==> src/rtl/ttd_pkg.sv <==
// Shared types and default parameters for the time-to-digital conversion sequencer.
package ttd_pkg;

  typedef enum logic [2:0] {
    IDLE  = 3'd0,
    DISCH = 3'd1,
    RAMP  = 3'd2,
    CALC  = 3'd3,
    DONE  = 3'd4
  } state_e;

  localparam int DEF_CNT_W       = 11;
  localparam int DEF_OUT_W       = 9;
  localparam int DEF_OFFSET      = 509;
  localparam int DEF_RST_CYCLES  = 16;
  localparam int DEF_AVG_LOG2    = 2;
  localparam int DEF_SYNC_STAGES = 2;

endpackage

==> src/rtl/ttd_sync_edge.sv <==
// Multi-flop synchroniser for the asynchronous comparator output with a rising-edge pulse.
module ttd_sync_edge #(
  parameter int SYNC_STAGES = 2
) (
  input  logic clk,
  input  logic rst,
  input  logic async_in,
  output logic rise
);

  logic [SYNC_STAGES-1:0] sync_r;
  logic                   prev_r;

  // synchroniser chain plus one delayed copy for edge detection
  always_ff @(posedge clk) begin
    if (rst) begin
      sync_r <= '0;
      prev_r <= 1'b0;
    end else begin
      sync_r <= {sync_r[SYNC_STAGES-2:0], async_in};
      prev_r <= sync_r[SYNC_STAGES-1];
    end
  end

  assign rise = sync_r[SYNC_STAGES-1] & ~prev_r;

endmodule

==> src/rtl/ttd_conv_sequencer.sv <==
// Sequences capacitor discharge, ramp timing, offset/saturation, averaging and
// valid/ready hand-off for the comparator/capacitor time-to-digital front end.
module ttd_conv_sequencer
  import ttd_pkg::*;
#(
  parameter int CNT_W       = DEF_CNT_W,
  parameter int OUT_W       = DEF_OUT_W,
  parameter int OFFSET      = DEF_OFFSET,
  parameter int RST_CYCLES  = DEF_RST_CYCLES,
  parameter int AVG_LOG2    = DEF_AVG_LOG2,
  parameter int SYNC_STAGES = DEF_SYNC_STAGES
) (
  input  logic             clk,
  input  logic             rst,
  input  logic             start,
  input  logic             cont,
  input  logic             cmp_in,
  output logic             rst_cap,
  output logic             busy,
  output logic [OUT_W-1:0] data_out,
  output logic             ovf,
  output logic             data_valid,
  input  logic             data_ready
);

  localparam int ACC_W    = OUT_W + AVG_LOG2;
  localparam int IDX_W    = (AVG_LOG2 > 0) ? AVG_LOG2 : 1;
  localparam int IDX_LAST = (1 << AVG_LOG2) - 1;
  localparam logic [CNT_W-1:0] CNT_MAX = '1;
  localparam logic [OUT_W-1:0] SAT     = '1;

  state_e             state_r;
  logic [CNT_W-1:0]   cnt_r;
  logic [IDX_W-1:0]   idx_r;
  logic [ACC_W-1:0]   acc_r;
  logic               tmo_r;
  logic               ovf_flag_r;
  logic               rst_cap_r;
  logic               busy_r;
  logic               data_valid_r;
  logic [OUT_W-1:0]   data_out_r;
  logic               ovf_r;
  logic               rise_s;
  logic [OUT_W-1:0]   sample_s;
  logic [ACC_W-1:0]   acc_next_s;

  // Offset removal with floor at zero and ceiling at full scale; a timeout reads as full scale.
  function automatic logic [OUT_W-1:0] calc_sample(input logic [CNT_W-1:0] cnt,
                                                   input logic             tmo);
    logic [CNT_W:0] diff;
    diff = {1'b0, cnt} - (CNT_W+1)'(OFFSET);
    if (tmo) begin
      calc_sample = SAT;
    end else if (diff[CNT_W]) begin
      calc_sample = '0;
    end else if (diff[CNT_W-1:0] > CNT_W'(SAT)) begin
      calc_sample = SAT;
    end else begin
      calc_sample = diff[OUT_W-1:0];
    end
  endfunction

  ttd_sync_edge #(.SYNC_STAGES(SYNC_STAGES)) u_sync (
    .clk      (clk),
    .rst      (rst),
    .async_in (cmp_in),
    .rise     (rise_s)
  );

  assign sample_s   = calc_sample(cnt_r, tmo_r);
  assign acc_next_s = acc_r + ACC_W'(sample_s);

  // conversion FSM; the shared counter times both discharge and ramp, and holds the capture in CALC
  always_ff @(posedge clk) begin
    if (rst) begin
      state_r      <= IDLE;
      cnt_r        <= '0;
      idx_r        <= '0;
      acc_r        <= '0;
      tmo_r        <= 1'b0;
      ovf_flag_r   <= 1'b0;
      rst_cap_r    <= 1'b1;
      busy_r       <= 1'b0;
      data_valid_r <= 1'b0;
      data_out_r   <= '0;
      ovf_r        <= 1'b0;
    end else begin
      case (state_r)
        IDLE: begin
          if (start || cont) begin
            state_r    <= DISCH;
            busy_r     <= 1'b1;
            cnt_r      <= '0;
            idx_r      <= '0;
            acc_r      <= '0;
            ovf_flag_r <= 1'b0;
          end
        end
        DISCH: begin
          if (cnt_r == CNT_W'(RST_CYCLES - 1)) begin
            state_r   <= RAMP;
            cnt_r     <= '0;
            tmo_r     <= 1'b0;
            rst_cap_r <= 1'b0;
          end else begin
            cnt_r <= cnt_r + CNT_W'(1);
          end
        end
        RAMP: begin
          // at count 0 the previous sync sample still belongs to DISCH, so no edge is accepted
          if (rise_s && (cnt_r != '0)) begin
            state_r   <= CALC;
            rst_cap_r <= 1'b1;
          end else if (cnt_r == CNT_MAX) begin
            state_r   <= CALC;
            tmo_r     <= 1'b1;
            rst_cap_r <= 1'b1;
          end else begin
            cnt_r <= cnt_r + CNT_W'(1);
          end
        end
        CALC: begin
          acc_r      <= acc_next_s;
          ovf_flag_r <= ovf_flag_r | tmo_r;
          if (idx_r == IDX_W'(IDX_LAST)) begin
            state_r      <= DONE;
            data_valid_r <= 1'b1;
            data_out_r   <= acc_next_s[ACC_W-1:AVG_LOG2];
            ovf_r        <= ovf_flag_r | tmo_r;
          end else begin
            state_r <= DISCH;
            idx_r   <= idx_r + IDX_W'(1);
            cnt_r   <= '0;
          end
        end
        DONE: begin
          if (data_ready) begin
            data_valid_r <= 1'b0;
            if (cont) begin
              state_r    <= DISCH;
              cnt_r      <= '0;
              idx_r      <= '0;
              acc_r      <= '0;
              ovf_flag_r <= 1'b0;
            end else begin
              state_r <= IDLE;
              busy_r  <= 1'b0;
            end
          end
        end
        default: begin
          state_r      <= IDLE;
          rst_cap_r    <= 1'b1;
          busy_r       <= 1'b0;
          data_valid_r <= 1'b0;
        end
      endcase
    end
  end

  assign rst_cap    = rst_cap_r;
  assign busy       = busy_r;
  assign data_out   = data_out_r;
  assign ovf        = ovf_r;
  assign data_valid = data_valid_r;

endmodule
==> config.mk <==
export PLATFORM = asap7
export DESIGN_NAME = ttd_conv_sequencer
export DESIGN_NICKNAME = d
export VERILOG_FILES = /design/src/rtl/ttd_pkg.sv /design/src/rtl/ttd_sync_edge.sv /design/src/rtl/ttd_conv_sequencer.sv
export SDC_FILE = /design/constraint.sdc
export NUM_CORES = 1
export LEC_CHECK = 0
export ABC_AREA = 1
export BUFFER_PORTS_ARGS = -buffer_cell BUFx2_ASAP7_75t_R
export CORE_ASPECT_RATIO = 1.2
export CORE_MARGIN = 1
export CORE_UTILIZATION = 50
export CORNER = TC
export DETAILED_ROUTE_END_ITERATION = 10
export HOLD_SLACK_MARGIN = 8.0
export PLACE_DENSITY = 0.79
export SYNTH_ARGS = -nofsm -noshare
export SYNTH_HDL_FRONTEND = slang
export SYNTH_SLANG_ARGS = --single-unit
==> constraint.sdc <==
# times in ps, capacitances in fF
create_clock -name clk -period 455 [get_ports clk]
set_input_delay 45.5 -clock clk [delete_from_list [all_inputs] [get_ports clk]]
set_output_delay 45.5 -clock clk [all_outputs]
set_load 3 [all_outputs]
==> results of run 1 <==
==> state kept, by name (all words and copies together), names as in the netlist <==
signal,count
data_valid,1
ovf_flag_r,1
u_sync.sync_r,2
rst_cap,1
u_sync.prev_r,1
cnt_r,11
busy,1
acc_r,11
data_out,9
state_r,3
tmo_r,1
ovf,1
idx_r,2
==> cell usage in the layout (no fill, tap or decap) <==
| cell type | netlist | final |
|---|---|---|
| OR2x2_ASAP7_75t_R | 1 | 1 |
| OAI21x1_ASAP7_75t_R | 30 | 30 |
| BUFx2_ASAP7_75t_R | 9 | 24 |
| NOR3x1_ASAP7_75t_R | 13 | 13 |
| NOR3x2_ASAP7_75t_R | 1 | 1 |
| AOI211x1_ASAP7_75t_R | 3 | 3 |
| AOI221x1_ASAP7_75t_R | 1 | 1 |
| AO32x1_ASAP7_75t_R | 1 | 1 |
| NOR2x1_ASAP7_75t_R | 42 | 41 |
| OA211x2_ASAP7_75t_R | 7 | 7 |
| INVx3_ASAP7_75t_R | 0 | 1 |
| OR4x1_ASAP7_75t_R | 2 | 2 |
| AO21x1_ASAP7_75t_R | 19 | 19 |
| NAND2x1_ASAP7_75t_R | 30 | 30 |
| INVx2_ASAP7_75t_R | 5 | 6 |
| AOI21x1_ASAP7_75t_R | 29 | 29 |
| NAND2x2_ASAP7_75t_R | 6 | 6 |
| NAND3x1_ASAP7_75t_R | 3 | 3 |
| AND4x1_ASAP7_75t_R | 3 | 3 |
| AND2x4_ASAP7_75t_R | 1 | 1 |
| BUFx24_ASAP7_75t_R | 0 | 1 |
| XOR2x2_ASAP7_75t_R | 18 | 18 |
| XOR2x1_ASAP7_75t_R | 1 | 1 |
| FAx1_ASAP7_75t_R | 1 | 1 |
| BUFx3_ASAP7_75t_R | 2 | 20 |
| AND2x2_ASAP7_75t_R | 22 | 22 |
| INVx8_ASAP7_75t_R | 0 | 1 |
| OAI22x1_ASAP7_75t_R | 1 | 1 |
| OR3x1_ASAP7_75t_R | 4 | 4 |
| NOR2x2_ASAP7_75t_R | 7 | 8 |
| INVx1_ASAP7_75t_R | 69 | 68 |
| AND3x1_ASAP7_75t_R | 14 | 14 |
| OA21x2_ASAP7_75t_R | 24 | 24 |
| DFFHQNx1_ASAP7_75t_R | 45 | 45 |
==> synth_stat cells <==
cell                  number
FAx1_ASAP7_75t_R           1
BUFx6f_ASAP7_75t_R         1
AND2x4_ASAP7_75t_R         1
INVx1_ASAP7_75t_R         69
AND4x1_ASAP7_75t_R         3
NOR2x1_ASAP7_75t_R        42
INVx2_ASAP7_75t_R          5
NAND2x2_ASAP7_75t_R        6
NOR3x1_ASAP7_75t_R        13
XOR2x1_ASAP7_75t_R         1
AND2x2_ASAP7_75t_R        22
NOR3x2_ASAP7_75t_R         1
BUFx3_ASAP7_75t_R          2
DFFHQNx1_ASAP7_75t_R      45
NAND3x1_ASAP7_75t_R        3
OR4x1_ASAP7_75t_R          2
AOI221x1_ASAP7_75t_R       1
OA21x2_ASAP7_75t_R        24
AO21x1_ASAP7_75t_R        19
AOI211x1_ASAP7_75t_R       3
AND3x1_ASAP7_75t_R        14
OAI21x1_ASAP7_75t_R       30
AOI21x1_ASAP7_75t_R       29
OR2x2_ASAP7_75t_R          1
OR3x1_ASAP7_75t_R          4
BUFx2_ASAP7_75t_R          9
NAND2x1_ASAP7_75t_R       30
NOR2x2_ASAP7_75t_R         7
OA211x2_ASAP7_75t_R        7
AO32x1_ASAP7_75t_R         1
XOR2x2_ASAP7_75t_R        18
OAI22x1_ASAP7_75t_R        1
==> per-stage QoR <==
stage                     cells  TNS [ps]
after floorplan             415     -1.43
after global placement      514         0
after detailed placement    514         0
after CTS                   523         0
after global routing        528     -2.22
final                       528         0
==> worst register-to-register path, stage delays in order (launching register included) <==
cell and delay [ps]:
DFFHQNx1_ASAP7_75t_R 72, AOI21x1_ASAP7_75t_R 23, NAND2x2_ASAP7_75t_R 26, OAI21x1_ASAP7_75t_R 22, NAND2x2_ASAP7_75t_R 27, NOR2x2_ASAP7_75t_R 18
AOI21x1_ASAP7_75t_R 21, OAI21x1_ASAP7_75t_R 22, INVx2_ASAP7_75t_R 18, FAx1_ASAP7_75t_R 24, INVx1_ASAP7_75t_R 24, OAI21x1_ASAP7_75t_R 16
OAI21x1_ASAP7_75t_R 19, AOI21x1_ASAP7_75t_R 20, XOR2x2_ASAP7_75t_R 39, AO21x1_ASAP7_75t_R 18, AND2x2_ASAP7_75t_R 19
==> path summary, 6_finish.rpt <==
kind	start	end	slack, ps	cells past startpoint
worst max register to register	cnt_r[2]	acc_r[6]	18	16
worst max-delay path	cnt_r[2]	acc_r[6]	18	16
worst min-delay path	cmp_in	u_sync.sync_r[0]	16	3
worst min register to register	u_sync.sync_r[0]	u_sync.sync_r[1]	50	1
==> where the power goes <==
group / internal, mW / switching (mW)
Clock: 0.0362 / 0.0448
Combinational: 0.0109 / 0.0167
Sequential: 0.118 / 0.00160
==> timing repair <==
| item | CTS | global route |
|---|---|---|
| gates resized for setup | 0 | 1 |
| hold endpoints to repair | 1 | 0 |
| hold buffers | 1 | 0 |
| setup buffers | 0 | 5 |
| setup endpoints to repair | 0 | 7 |
==> routing by layer <==
metal	GRT usage [%]	vias up	share of wire, %
M3	17.3	122	56
M1	-	1396	-
M4	1.22	16	5.2
M5	1.53	0	1.8
M7	0	-	0
M6	0	0	0
M2	16.4	1829	37
==> final cells by class <==
class                      instances  area (µm²)
clock buffer                       6       0.802
inverter                          74        3.32
timing repair buffer              39        3.13
multi-input combinational        284        31.4
fill                             488        40.1
clock inverter                     2       0.219
sequential                        45        13.1
tap                               78        2.27
==> cells by family (layout without fill, tap and decap cells) <==
logic type	after synthesis	count (layout)	synth area share, %
xor gates and xnor gates	19	19	6.28
buffers and inverters	86	121	8.79
DFF	45	45	26.9
AOI/OAI and AO/OA	115	115	26.2
adders and majority gates	1	1	0.419
and+or+nand+nor	149	149	31.4
==> results_tabular.tex, run 1 <==
\begin{tabular}{lr}
\hline
Metric & Value \\
\hline
\multicolumn{2}{l}{\textbf{Clock tree}} \\
Clock tree from TritonCTS & built \\
Clk slew on worst S/H paths & 48 ps \\
Cts bufs inserted & 5 \\
Clock Path Buffers & 2 \\
CTS H-Tree Depth & 2 \\
Total clock sinks & 45 \\
Worst skew pair latency & 60 ps \\
Clock Root Buffer & BUFx2\_ASAP7\_75t\_R \\
\multicolumn{2}{l}{\textbf{Final layout}} \\
Net count of the finished layout & 456 \\
Diode count & 0 \\
Final core utilization & 57.5\% \\
Post-route design area & 54.3 µm² \\
Share of post-route cells with drive strength above 1 & 31.3\% \\
Area added between synthesis and finish & 11.3\% \\
\multicolumn{2}{l}{\textbf{Yosys}} \\
Cell area after technology mapping & 48.8 µm² \\
Post-synthesis cell type with the largest combined area & DFFHQNx1\_ASAP7\_75t\_R \\
Synth Register Bits & 45 \\
Area contributors post-synth & DFFHQNx1\_ASAP7\_75t\_R, NOR2x1\_ASAP7\_75t\_R, OAI21x1\_ASAP7\_75t\_R, AOI21x1\_ASAP7\_75t\_R, INVx1\_ASAP7\_75t\_R \\
Yosys top cell area share & 26.9\% \\
Count of synthesis-stage warnings from yosys & 1 \\
Mapped Nets & 422 \\
Sequential-to-total area share from yosys stat & 26.9\% \\
Gate Count Post-Synth & 415 \\
Cell variety after synth & 32 \\
Post-Synthesis Mean Instance Area & 0.118 µm² \\
\multicolumn{2}{l}{\textbf{Route}} \\
Routed vias/inst & 6.37 \\
Average wire per standard cell & 1.61 µm \\
M3 wirelength from detailed routing & 477 µm \\
DRC Markers & 0 \\
Number of nets with antenna violations after detailed routing & 0 \\
Total routed wirelength & 851 µm \\
Via count of the routed design & 3,363 \\
Drt pass-1 iters & 2 \\
M4 Routed Length & 44 µm \\
Sum of routed wire segments on M2 & 314 µm \\
Detailed router's first-iteration violation count & 20 \\
\multicolumn{2}{l}{\textbf{STA}} \\
Worst max-slew margin expressed relative to the limit & 61.1\% \\
Min Tclk post-route & 437 ps \\
Worst hold margin & 16.4 ps \\
Final critical-path setup slack & 18.3 ps \\
Total count of hold-check failures in the final report & 0 \\
Post-route fraction of the period consumed by the critical path & 96.0\% \\
Worst clock skew & 7.80 ps \\
Total of endpoints with negative setup slack in the final report & 0 \\
Slew at the pin closest to its max-slew limit & 125 ps \\
Peak clock frequency supported by timing & 2.29 GHz \\
Number of pins exceeding their max-slew limit in the final report & 0 \\
\multicolumn{2}{l}{\textbf{Die}} \\
Number of top-level design ports & 19 \\
Starting density of the core & 51.7\% \\
Total Die Area & 141 µm² \\
Horizontal die dimension & 11.0 µm \\
Std-Cell Rows & 39 \\
CORE AREA & 94.4 µm² \\
Vertical die dimension & 12.8 µm \\
\multicolumn{2}{l}{\textbf{Setup path}} \\
Buffers plus inverters on the worst setup path & 2 \\
Slowest CP cell & DFFHQNx1\_ASAP7\_75t\_R \\
Cells along the critical path & AOI21x1, NAND2x2, OAI21x1, NAND2x2, NOR2x2, AOI21x1, OAI21x1, INVx2, FAx1, INVx1, OAI21x1, OAI21x1, AOI21x1, XOR2x2, AO21x1, AND2x2 \\
Worst Setup End Kind & flip-flop \\
Kind of critical path & flip-flop to flip-flop \\
Highest net fanout along the worst path & 4 \\
Cell repeated most along the worst path & OAI21x1\_ASAP7\_75t\_R \\
Startpoint kind of the worst setup timing path & flip-flop \\
Crit path DAT & 487 ps \\
Cell family contributing the most delay on the critical path & compound AO/OA/AOI/OAI gates \\
Biggest cell delay along the critical path & 72 ps \\
Critical Path RT & 505 ps \\
\multicolumn{2}{l}{\textbf{Pwr}} \\
Power per Cell Area & 4210 nW/µm² \\
IR drop worst, VDD & 2.16 mV \\
Total power after layout & 229 µW \\
Leakage component of the power & 53.7 nW \\
\multicolumn{2}{l}{\textbf{Global route}} \\
Total overflow reported by the global router & 0 \\
Pin count of the biggest net entering global routing & 19 \\
First-pass GRT wire length & 1430 µm \\
Number of global-route vias before repair & 3,250 \\
Total routing usage reported by global routing & 7.61\% \\
\multicolumn{2}{l}{\textbf{Placement}} \\
Final weighted congestion of routability-driven global placement & 0.554 \\
Post-place instance area & 52.7 µm² \\
Count of input and output buffers & 18 \\
HPWL after DPL & 690 µm \\
Worst setup slack after placement & 5.03 ps \\
\multicolumn{2}{l}{\textbf{Hold path}} \\
Path class of the lowest-slack min-delay path & input pin to flip-flop \\
\multicolumn{2}{l}{\textbf{Flow run}} \\
Number of max-cap violations & 0 \\
\multicolumn{2}{l}{\textbf{Run status}} \\
Status & finished, final reports clean \\
\hline
\end{tabular}
Power figures use the tool's default switching activity.
==> run 2: changes to the inputs <==
- ABC_CLOCK_PERIOD_IN_PS: not set -> 500
- PLACE_DENSITY: 0.79 -> 0.76
- clock period: 455 -> 500 ps (I/O delays scaled with it)
==> results_tabular.tex, run 2 (synthesized netlist as in run 1, its figures left out) <==
\begin{tabular}{lr}
\hline
Metric & Value \\
\hline
\multicolumn{2}{l}{\textbf{Die}} \\
Starting density of the core & 51.7\% (unchanged) \\
Std-Cell Rows & 39 (unchanged) \\
CORE AREA & 94.4 µm² (unchanged) \\
Total Die Area & 141 µm² (unchanged) \\
Number of top-level design ports & 19 (unchanged) \\
Horizontal die dimension & 11.0 µm (unchanged) \\
Vertical die dimension & 12.8 µm (unchanged) \\
\multicolumn{2}{l}{\textbf{Global route}} \\
Busiest layer in global routing & M3 \\
M2 demand-to-capacity share in global routing & 15.6\% (-0.79 points) \\
Total overflow reported by the global router & 0 (unchanged) \\
M4 track demand over resource in global routing & 1.53\% (+0.31 points) \\
M3 track demand over resource in global routing & 17.0\% (-0.37 points) \\
Total routing usage reported by global routing & 7.45\% (-0.17 points) \\
Pin count of the biggest net entering global routing & 20 (+1) \\
First-pass GRT wire length & 1390 µm (-2.5\%) \\
Number of global-route vias before repair & 3,145 (-3.2\%) \\
\multicolumn{2}{l}{\textbf{Final layout}} \\
Most common cell after layout, fill and taps aside & INVx1\_ASAP7\_75t\_R \\
Final core utilization & 56.5\% (-0.99 points) \\
Diode count & 0 (unchanged) \\
Final non-filler cell total & 518 (-1.9\%) \\
Total of fill cells in the finished design & 515 (+5.5\%) \\
Post-route design area & 53.4 µm² (-1.7\%) \\
Leading cell types in the layout, fill and taps excluded & INVx1\_ASAP7\_75t\_R, DFFHQNx1\_ASAP7\_75t\_R, NOR2x1\_ASAP7\_75t\_R \\
Area added between synthesis and finish & 9.42\% \\
Net count of the finished layout & 447 (-2.0\%) \\
Share of post-route cells with drive strength above 1 & 29.3\% (-2.0 points) \\
\multicolumn{2}{l}{\textbf{Clock tree}} \\
Clock tree from TritonCTS & built \\
Worst skew pair latency & 57 ps (-3 ps) \\
Clk slew on worst S/H paths & 44 ps (-4 ps) \\
Gates resized, CTS repair & 0 (unchanged) \\
Cts bufs inserted & 5 (unchanged) \\
Clock Path Buffers & 2 (unchanged) \\
Clock Root Buffer & BUFx2\_ASAP7\_75t\_R \\
CTS H-Tree Depth & 2 (unchanged) \\
Total clock sinks & 45 (unchanged) \\
\multicolumn{2}{l}{\textbf{Placement}} \\
Worst setup slack after placement & 19.9 ps (+14.8 ps) \\
HPWL after DPL & 663 µm (-3.9\%) \\
Count of input and output buffers & 18 (unchanged) \\
Cell Count Post-Placement & 506 (-1.6\%) \\
Post-place instance area & 52.0 µm² (-1.4\%) \\
Final weighted congestion of routability-driven global placement & 0.547 (-1.2\%) \\
\multicolumn{2}{l}{\textbf{Route}} \\
Detailed router's first-iteration violation count & 46 (+130\%) \\
Routed vias/inst & 6.28 (-1.3\%) \\
Average wire per standard cell & 1.56 µm (-3.0\%) \\
Via count of the routed design & 3,255 (-3.2\%) \\
Drt pass-1 iters & 3 (+1) \\
DRC Markers & 0 (unchanged) \\
Number of nets with antenna violations after detailed routing & 0 (unchanged) \\
Total routed wirelength & 810 µm (-4.8\%) \\
\multicolumn{2}{l}{\textbf{Setup path}} \\
Highest net fanout along the worst path & 5 (+1) \\
Startpoint kind of the worst setup timing path & flip-flop \\
Critical Path RT & 547 ps (+42 ps) \\
Kind of critical path & flip-flop to flip-flop \\
Cell family contributing the most delay on the critical path & compound AO/OA/AOI/OAI gates \\
Slowest CP cell & DFFHQNx1\_ASAP7\_75t\_R \\
Cell repeated most along the worst path & OAI21x1\_ASAP7\_75t\_R \\
Biggest cell delay along the critical path & 76 ps (+4 ps) \\
Crit path DAT & 520 ps (+34 ps) \\
Worst Setup End Kind & flip-flop \\
Buffers plus inverters on the worst setup path & 2 (unchanged) \\
Cells along the critical path & NOR2x1, NAND2x2, OAI21x1, NAND2x2, NOR2x2, AOI21x1, OAI21x1, INVx1, FAx1, INVx1, OAI21x1, OAI21x1, AOI21x1, XOR2x2, AO21x1, AND2x2 \\
\multicolumn{2}{l}{\textbf{STA}} \\
Worst max-slew margin expressed relative to the limit & 60.8\% (-0.26 points) \\
Peak clock frequency supported by timing & 2.11 GHz (-7.7\%) \\
Worst hold margin & 21.0 ps (+4.63 ps) \\
Fin Setup TNS & 0 ps (unchanged) \\
Slew at the pin closest to its max-slew limit & 125 ps (+0.825 ps) \\
Total of endpoints with negative setup slack in the final report & 0 (unchanged) \\
Total count of hold-check failures in the final report & 0 (unchanged) \\
Post-route fraction of the period consumed by the critical path & 94.6\% (-1.3 points) \\
Min Tclk post-route & 473 ps (+36.5 ps) \\
Final critical-path setup slack & 26.8 ps (+8.47 ps) \\
Worst clock skew & 7.04 ps (-0.761 ps) \\
RSZ-0062 raised after global routing & no \\
Number of pins exceeding their max-slew limit in the final report & 0 (unchanged) \\
\multicolumn{2}{l}{\textbf{Hold path}} \\
Path class of the lowest-slack min-delay path & input pin to flip-flop \\
\multicolumn{2}{l}{\textbf{Pwr}} \\
IR drop worst, VDD & 1.40 mV (-35\%) \\
Total power after layout & 190 µW (-17\%) \\
Power per Cell Area & 3550 nW/µm² (-16\%) \\
Leakage component of the power & 51.5 nW (-4.0\%) \\
\multicolumn{2}{l}{\textbf{Run status}} \\
Status & finished, final reports clean \\
\multicolumn{2}{l}{\textbf{Flow run}} \\
Number of max-cap violations & 0 (unchanged) \\
\hline
\end{tabular}
## run 2: path summary, 6_finish.rpt
kind               startpoint               end  slack (ps)  depth (start not counted)
max                  cnt_r[7]          acc_r[6]          27                         16
min                    cmp_in  u_sync.sync_r[0]          21                          3
max reg2reg          cnt_r[7]          acc_r[6]          27                         16
min reg2reg  u_sync.sync_r[0]  u_sync.sync_r[1]          50                          1
## run 2: area by class of cell
| class | instances | area, µm² | area share [%] |
|---|---|---|---|
| inverter | 74 | 3.31 | 6.20 |
| clock buffer | 6 | 0.569 | 1.07 |
| clock inverter | 1 | 0.321 | 0.601 |
| tap | 78 | 2.27 | 4.26 |
| timing repair buffer | 30 | 2.41 | 4.51 |
| sequential | 45 | 13.1 | 24.6 |
| multi-input combinational | 284 | 31.4 | 58.8 |
## run 2: power by group
part | internal, mW | leakage, nW | total (mW) | switching [mW]
Clock | 0.0202 | 0.790 | 0.0559 | 0.0357
Sequential | 0.108 | 9.88 | 0.109 | 0.00157
Combinational | 0.00953 | 40.8 | 0.0244 | 0.0149
Total | 0.137 | 51.5 | 0.190 | 0.0521
## run 2: what timing repair did
item	in CTS	in global routing
endpoints found under the hold margin	1	0
setup endpoints to repair	0	1
hold buffers	1	0
setup buffers	0	4
## run 2: per-layer routing
layer	part of all wire [%]	wire, µm
M7	0	0
M6	0	0
M2	38	308
M4	6.2	50
M5	1.9	15
M3	54	435
## run 2: tightest hold or removal path: stages
cell                delay [ps]
BUFx2_ASAP7_75t_R           15
BUFx2_ASAP7_75t_R           17
AND2x2_ASAP7_75t_R          18
==> run 3: changes to the inputs <==
- CELL_PAD_IN_SITES_DETAIL_PLACEMENT: not set -> 0
- CELL_PAD_IN_SITES_GLOBAL_PLACEMENT: not set -> 1
- CORE_UTILIZATION: 50 -> 49
- PLACE_DENSITY: 0.76 -> 0.9
==> results_tabular.tex, run 3 (synthesized netlist as in run 1, its figures left out) <==
\begin{tabular}{lr}
\hline
Metric & Value \\
\hline
\multicolumn{2}{l}{\textbf{Global route}} \\
Total overflow reported by the global router & 0 (unchanged) \\
Number of global-route vias before repair & 3,155 (+0.32\%) \\
First-pass GRT wire length & 1410 µm (+1.1\%) \\
Total routing usage reported by global routing & 7.57\% (+0.12 points) \\
Pin count of the biggest net entering global routing & 20 (unchanged) \\
M3 track demand over resource in global routing & 17.4\% (+0.45 points) \\
M4 track demand over resource in global routing & 1.55\% (+0.013 points) \\
Busiest layer in global routing & M3 \\
M2 demand-to-capacity share in global routing & 15.6\% (+0.044 points) \\
\multicolumn{2}{l}{\textbf{Route}} \\
Number of nets with antenna violations after detailed routing & 0 (unchanged) \\
Detailed router's first-iteration violation count & 32 (-30\%) \\
M3 wirelength from detailed routing & 466 µm (+7.1\%) \\
Routed vias/inst & 6.29 (+0.15\%) \\
Via count of the routed design & 3,241 (-0.43\%) \\
M4 Routed Length & 36 µm (-28\%) \\
Sum of routed wire segments on M2 & 316 µm (+2.6\%) \\
Average wire per standard cell & 1.63 µm (+3.9\%) \\
DRC Markers & 0 (unchanged) \\
Drt pass-1 iters & 3 (unchanged) \\
Total routed wirelength & 837 µm (+3.3\%) \\
\multicolumn{2}{l}{\textbf{Setup path}} \\
Highest net fanout along the worst path & 9 (+4) \\
Cells along the critical path & AOI21x1, NAND2x2, NOR2x1, NOR2x2, AOI21x1, OAI21x1, INVx1, FAx1, INVx1, OAI21x1, OAI21x1, AOI21x1, XOR2x2, AO21x1, AND2x2 \\
Slowest CP cell & DFFHQNx1\_ASAP7\_75t\_R \\
Kind of critical path & flip-flop to flip-flop \\
Cell family contributing the most delay on the critical path & compound AO/OA/AOI/OAI gates \\
Crit path DAT & 516 ps (-4 ps) \\
Worst Setup End Kind & flip-flop \\
Startpoint kind of the worst setup timing path & flip-flop \\
Critical Path RT & 547 ps (about the same) \\
Buffers plus inverters on the worst setup path & 2 (unchanged) \\
Biggest cell delay along the critical path & 69 ps (-8 ps) \\
\multicolumn{2}{l}{\textbf{Die}} \\
Horizontal die dimension & 11.1 µm (+0.84\%) \\
Starting density of the core & 49.8\% (-1.9 points) \\
CORE AREA & 98.0 µm² (+3.8\%) \\
Number of top-level design ports & 19 (unchanged) \\
Vertical die dimension & 12.9 µm (+0.86\%) \\
Total Die Area & 144 µm² (+1.7\%) \\
Std-Cell Rows & 40 (+2.6\%) \\
\multicolumn{2}{l}{\textbf{Pwr}} \\
Total power after layout & 191 µW (+0.95\%) \\
IR drop worst, VDD & 1.33 mV (-4.8\%) \\
Power per Cell Area & 3630 nW/µm² (+2.2\%) \\
Leakage component of the power & 50.3 nW (-2.4\%) \\
\multicolumn{2}{l}{\textbf{Final layout}} \\
Net count of the finished layout & 442 (-1.1\%) \\
Final core utilization & 53.8\% (-2.7 points) \\
Share of post-route cells with drive strength above 1 & 28.5\% (-0.81 points) \\
Final non-filler cell total & 515 (-0.58\%) \\
Diode count & 0 (unchanged) \\
Area added between synthesis and finish & 8.10\% \\
Leading cell types in the layout, fill and taps excluded & INVx1\_ASAP7\_75t\_R, DFFHQNx1\_ASAP7\_75t\_R, NOR2x1\_ASAP7\_75t\_R \\
Total of fill cells in the finished design & 534 (+3.7\%) \\
Most common cell after layout, fill and taps aside & INVx1\_ASAP7\_75t\_R \\
\multicolumn{2}{l}{\textbf{STA}} \\
Number of pins exceeding their max-slew limit in the final report & 0 (unchanged) \\
Worst max-slew margin expressed relative to the limit & 61.1\% (+0.32 points) \\
Total count of hold-check failures in the final report & 0 (unchanged) \\
Post-route fraction of the period consumed by the critical path & 93.7\% (-0.94 points) \\
Min Tclk post-route & 469 ps (-4.72 ps) \\
Fin Setup TNS & 0 ps (unchanged) \\
Total of endpoints with negative setup slack in the final report & 0 (unchanged) \\
RSZ-0062 raised after global routing & no \\
Peak clock frequency supported by timing & 2.13 GHz (+1.0\%) \\
Slew at the pin closest to its max-slew limit & 124 ps (-1.01 ps) \\
Final critical-path setup slack & 31.5 ps (+4.72 ps) \\
Worst clock skew & 4.65 ps (-2.38 ps) \\
\multicolumn{2}{l}{\textbf{Flow run}} \\
Number of max-cap violations & 0 (unchanged) \\
\multicolumn{2}{l}{\textbf{Clock tree}} \\
Clk slew on worst S/H paths & 26 ps (-18 ps) \\
Total clock sinks & 45 (unchanged) \\
Cts bufs inserted & 5 (unchanged) \\
Worst skew pair latency & 59 ps (+2 ps) \\
CTS H-Tree Depth & 2 (unchanged) \\
Clock Path Buffers & 2 (unchanged) \\
Clock Root Buffer & BUFx4\_ASAP7\_75t\_R \\
Buffer count from post-CTS setup fixing & 0 (unchanged) \\
Clock tree from TritonCTS & built \\
\multicolumn{2}{l}{\textbf{Placement}} \\
Final weighted congestion of routability-driven global placement & 0.591 (+8.1\%) \\
Cell Count Post-Placement & 507 (+0.20\%) \\
HPWL after DPL & 683 µm (+3.0\%) \\
Count of input and output buffers & 18 (unchanged) \\
Worst setup slack after placement & 29.7 ps (+9.79 ps) \\
\multicolumn{2}{l}{\textbf{Run status}} \\
Status & finished, final reports clean \\
\multicolumn{2}{l}{\textbf{Hold path}} \\
Path class of the lowest-slack min-delay path & input pin to flip-flop \\
\hline
\end{tabular}
-- run 3: cell count changes in the layout (fill, tap and decap cells not counted), sizes merged --
cell	before	now
BUF	36	31
CKINVDC	1	0
INV	74	75
-- run 3: power by group --
part | switching, mW | internal [mW]
logic | 0.0148 | 0.00952
clock network | 0.0359 | 0.0215
registers | 0.00156 | 0.108
total | 0.0523 | 0.139
-- run 3: final timing paths --
| kind | from | endpoint | slack (ps) | depth (start not counted) |
|---|---|---|---|---|
| min | cmp_in | u_sync.sync_r[0] | 27 | 3 |
| max reg2reg | cnt_r[1] | acc_r[6] | 31 | 15 |
| max | cnt_r[1] | acc_r[6] | 31 | 15 |
| min reg2reg | u_sync.sync_r[0] | u_sync.sync_r[1] | 48 | 1 |
-- run 3: layout make-up --
| class | instances | area (µm²) | share of cell area, % |
|---|---|---|---|
| Inverter | 74 | 3.31 | 6.28 |
| Clock inverter | 1 | 0.102 | 0.194 |
| Tap cell | 80 | 2.33 | 4.42 |
| Timing Repair Buffer | 25 | 1.91 | 3.62 |
| Clock buffer | 6 | 0.583 | 1.11 |
| Sequential cell | 45 | 13.1 | 24.9 |
| Multi-Input combinational cell | 284 | 31.4 | 59.5 |
-- run 3: metrics by stage --
step                      instance area, µm²  hold slack [ps]
after floorplan                         48.8             48.9
after global placement                  52.0             50.9
after detailed placement                52.0             50.8
after CTS                               52.6             8.31
after global routing                    52.7             23.7
final                                   52.7             26.9
-- run 3: what timing repair did --
item	CTS	global route
endpoints found under the setup margin	0	0
gates resized for setup	0	0
endpoints found under the hold margin	0	1
hold buffers	0	1
-- run 3: tightest hold or removal path: stages --
cell and delay, ps:
BUFx2_ASAP7_75t_R 15, BUFx2_ASAP7_75t_R 17, AND2x2_ASAP7_75t_R 19
-- run 3: per-layer routing --
metal | vias to the layer above | share of wire (%)
M1 | 1367 | -
M2 | 1768 | 38
M3 | 87 | 56
M4 | 19 | 4.3
M5 | 0 | 1.9
M6 | 0 | 0
M7 | - | 0
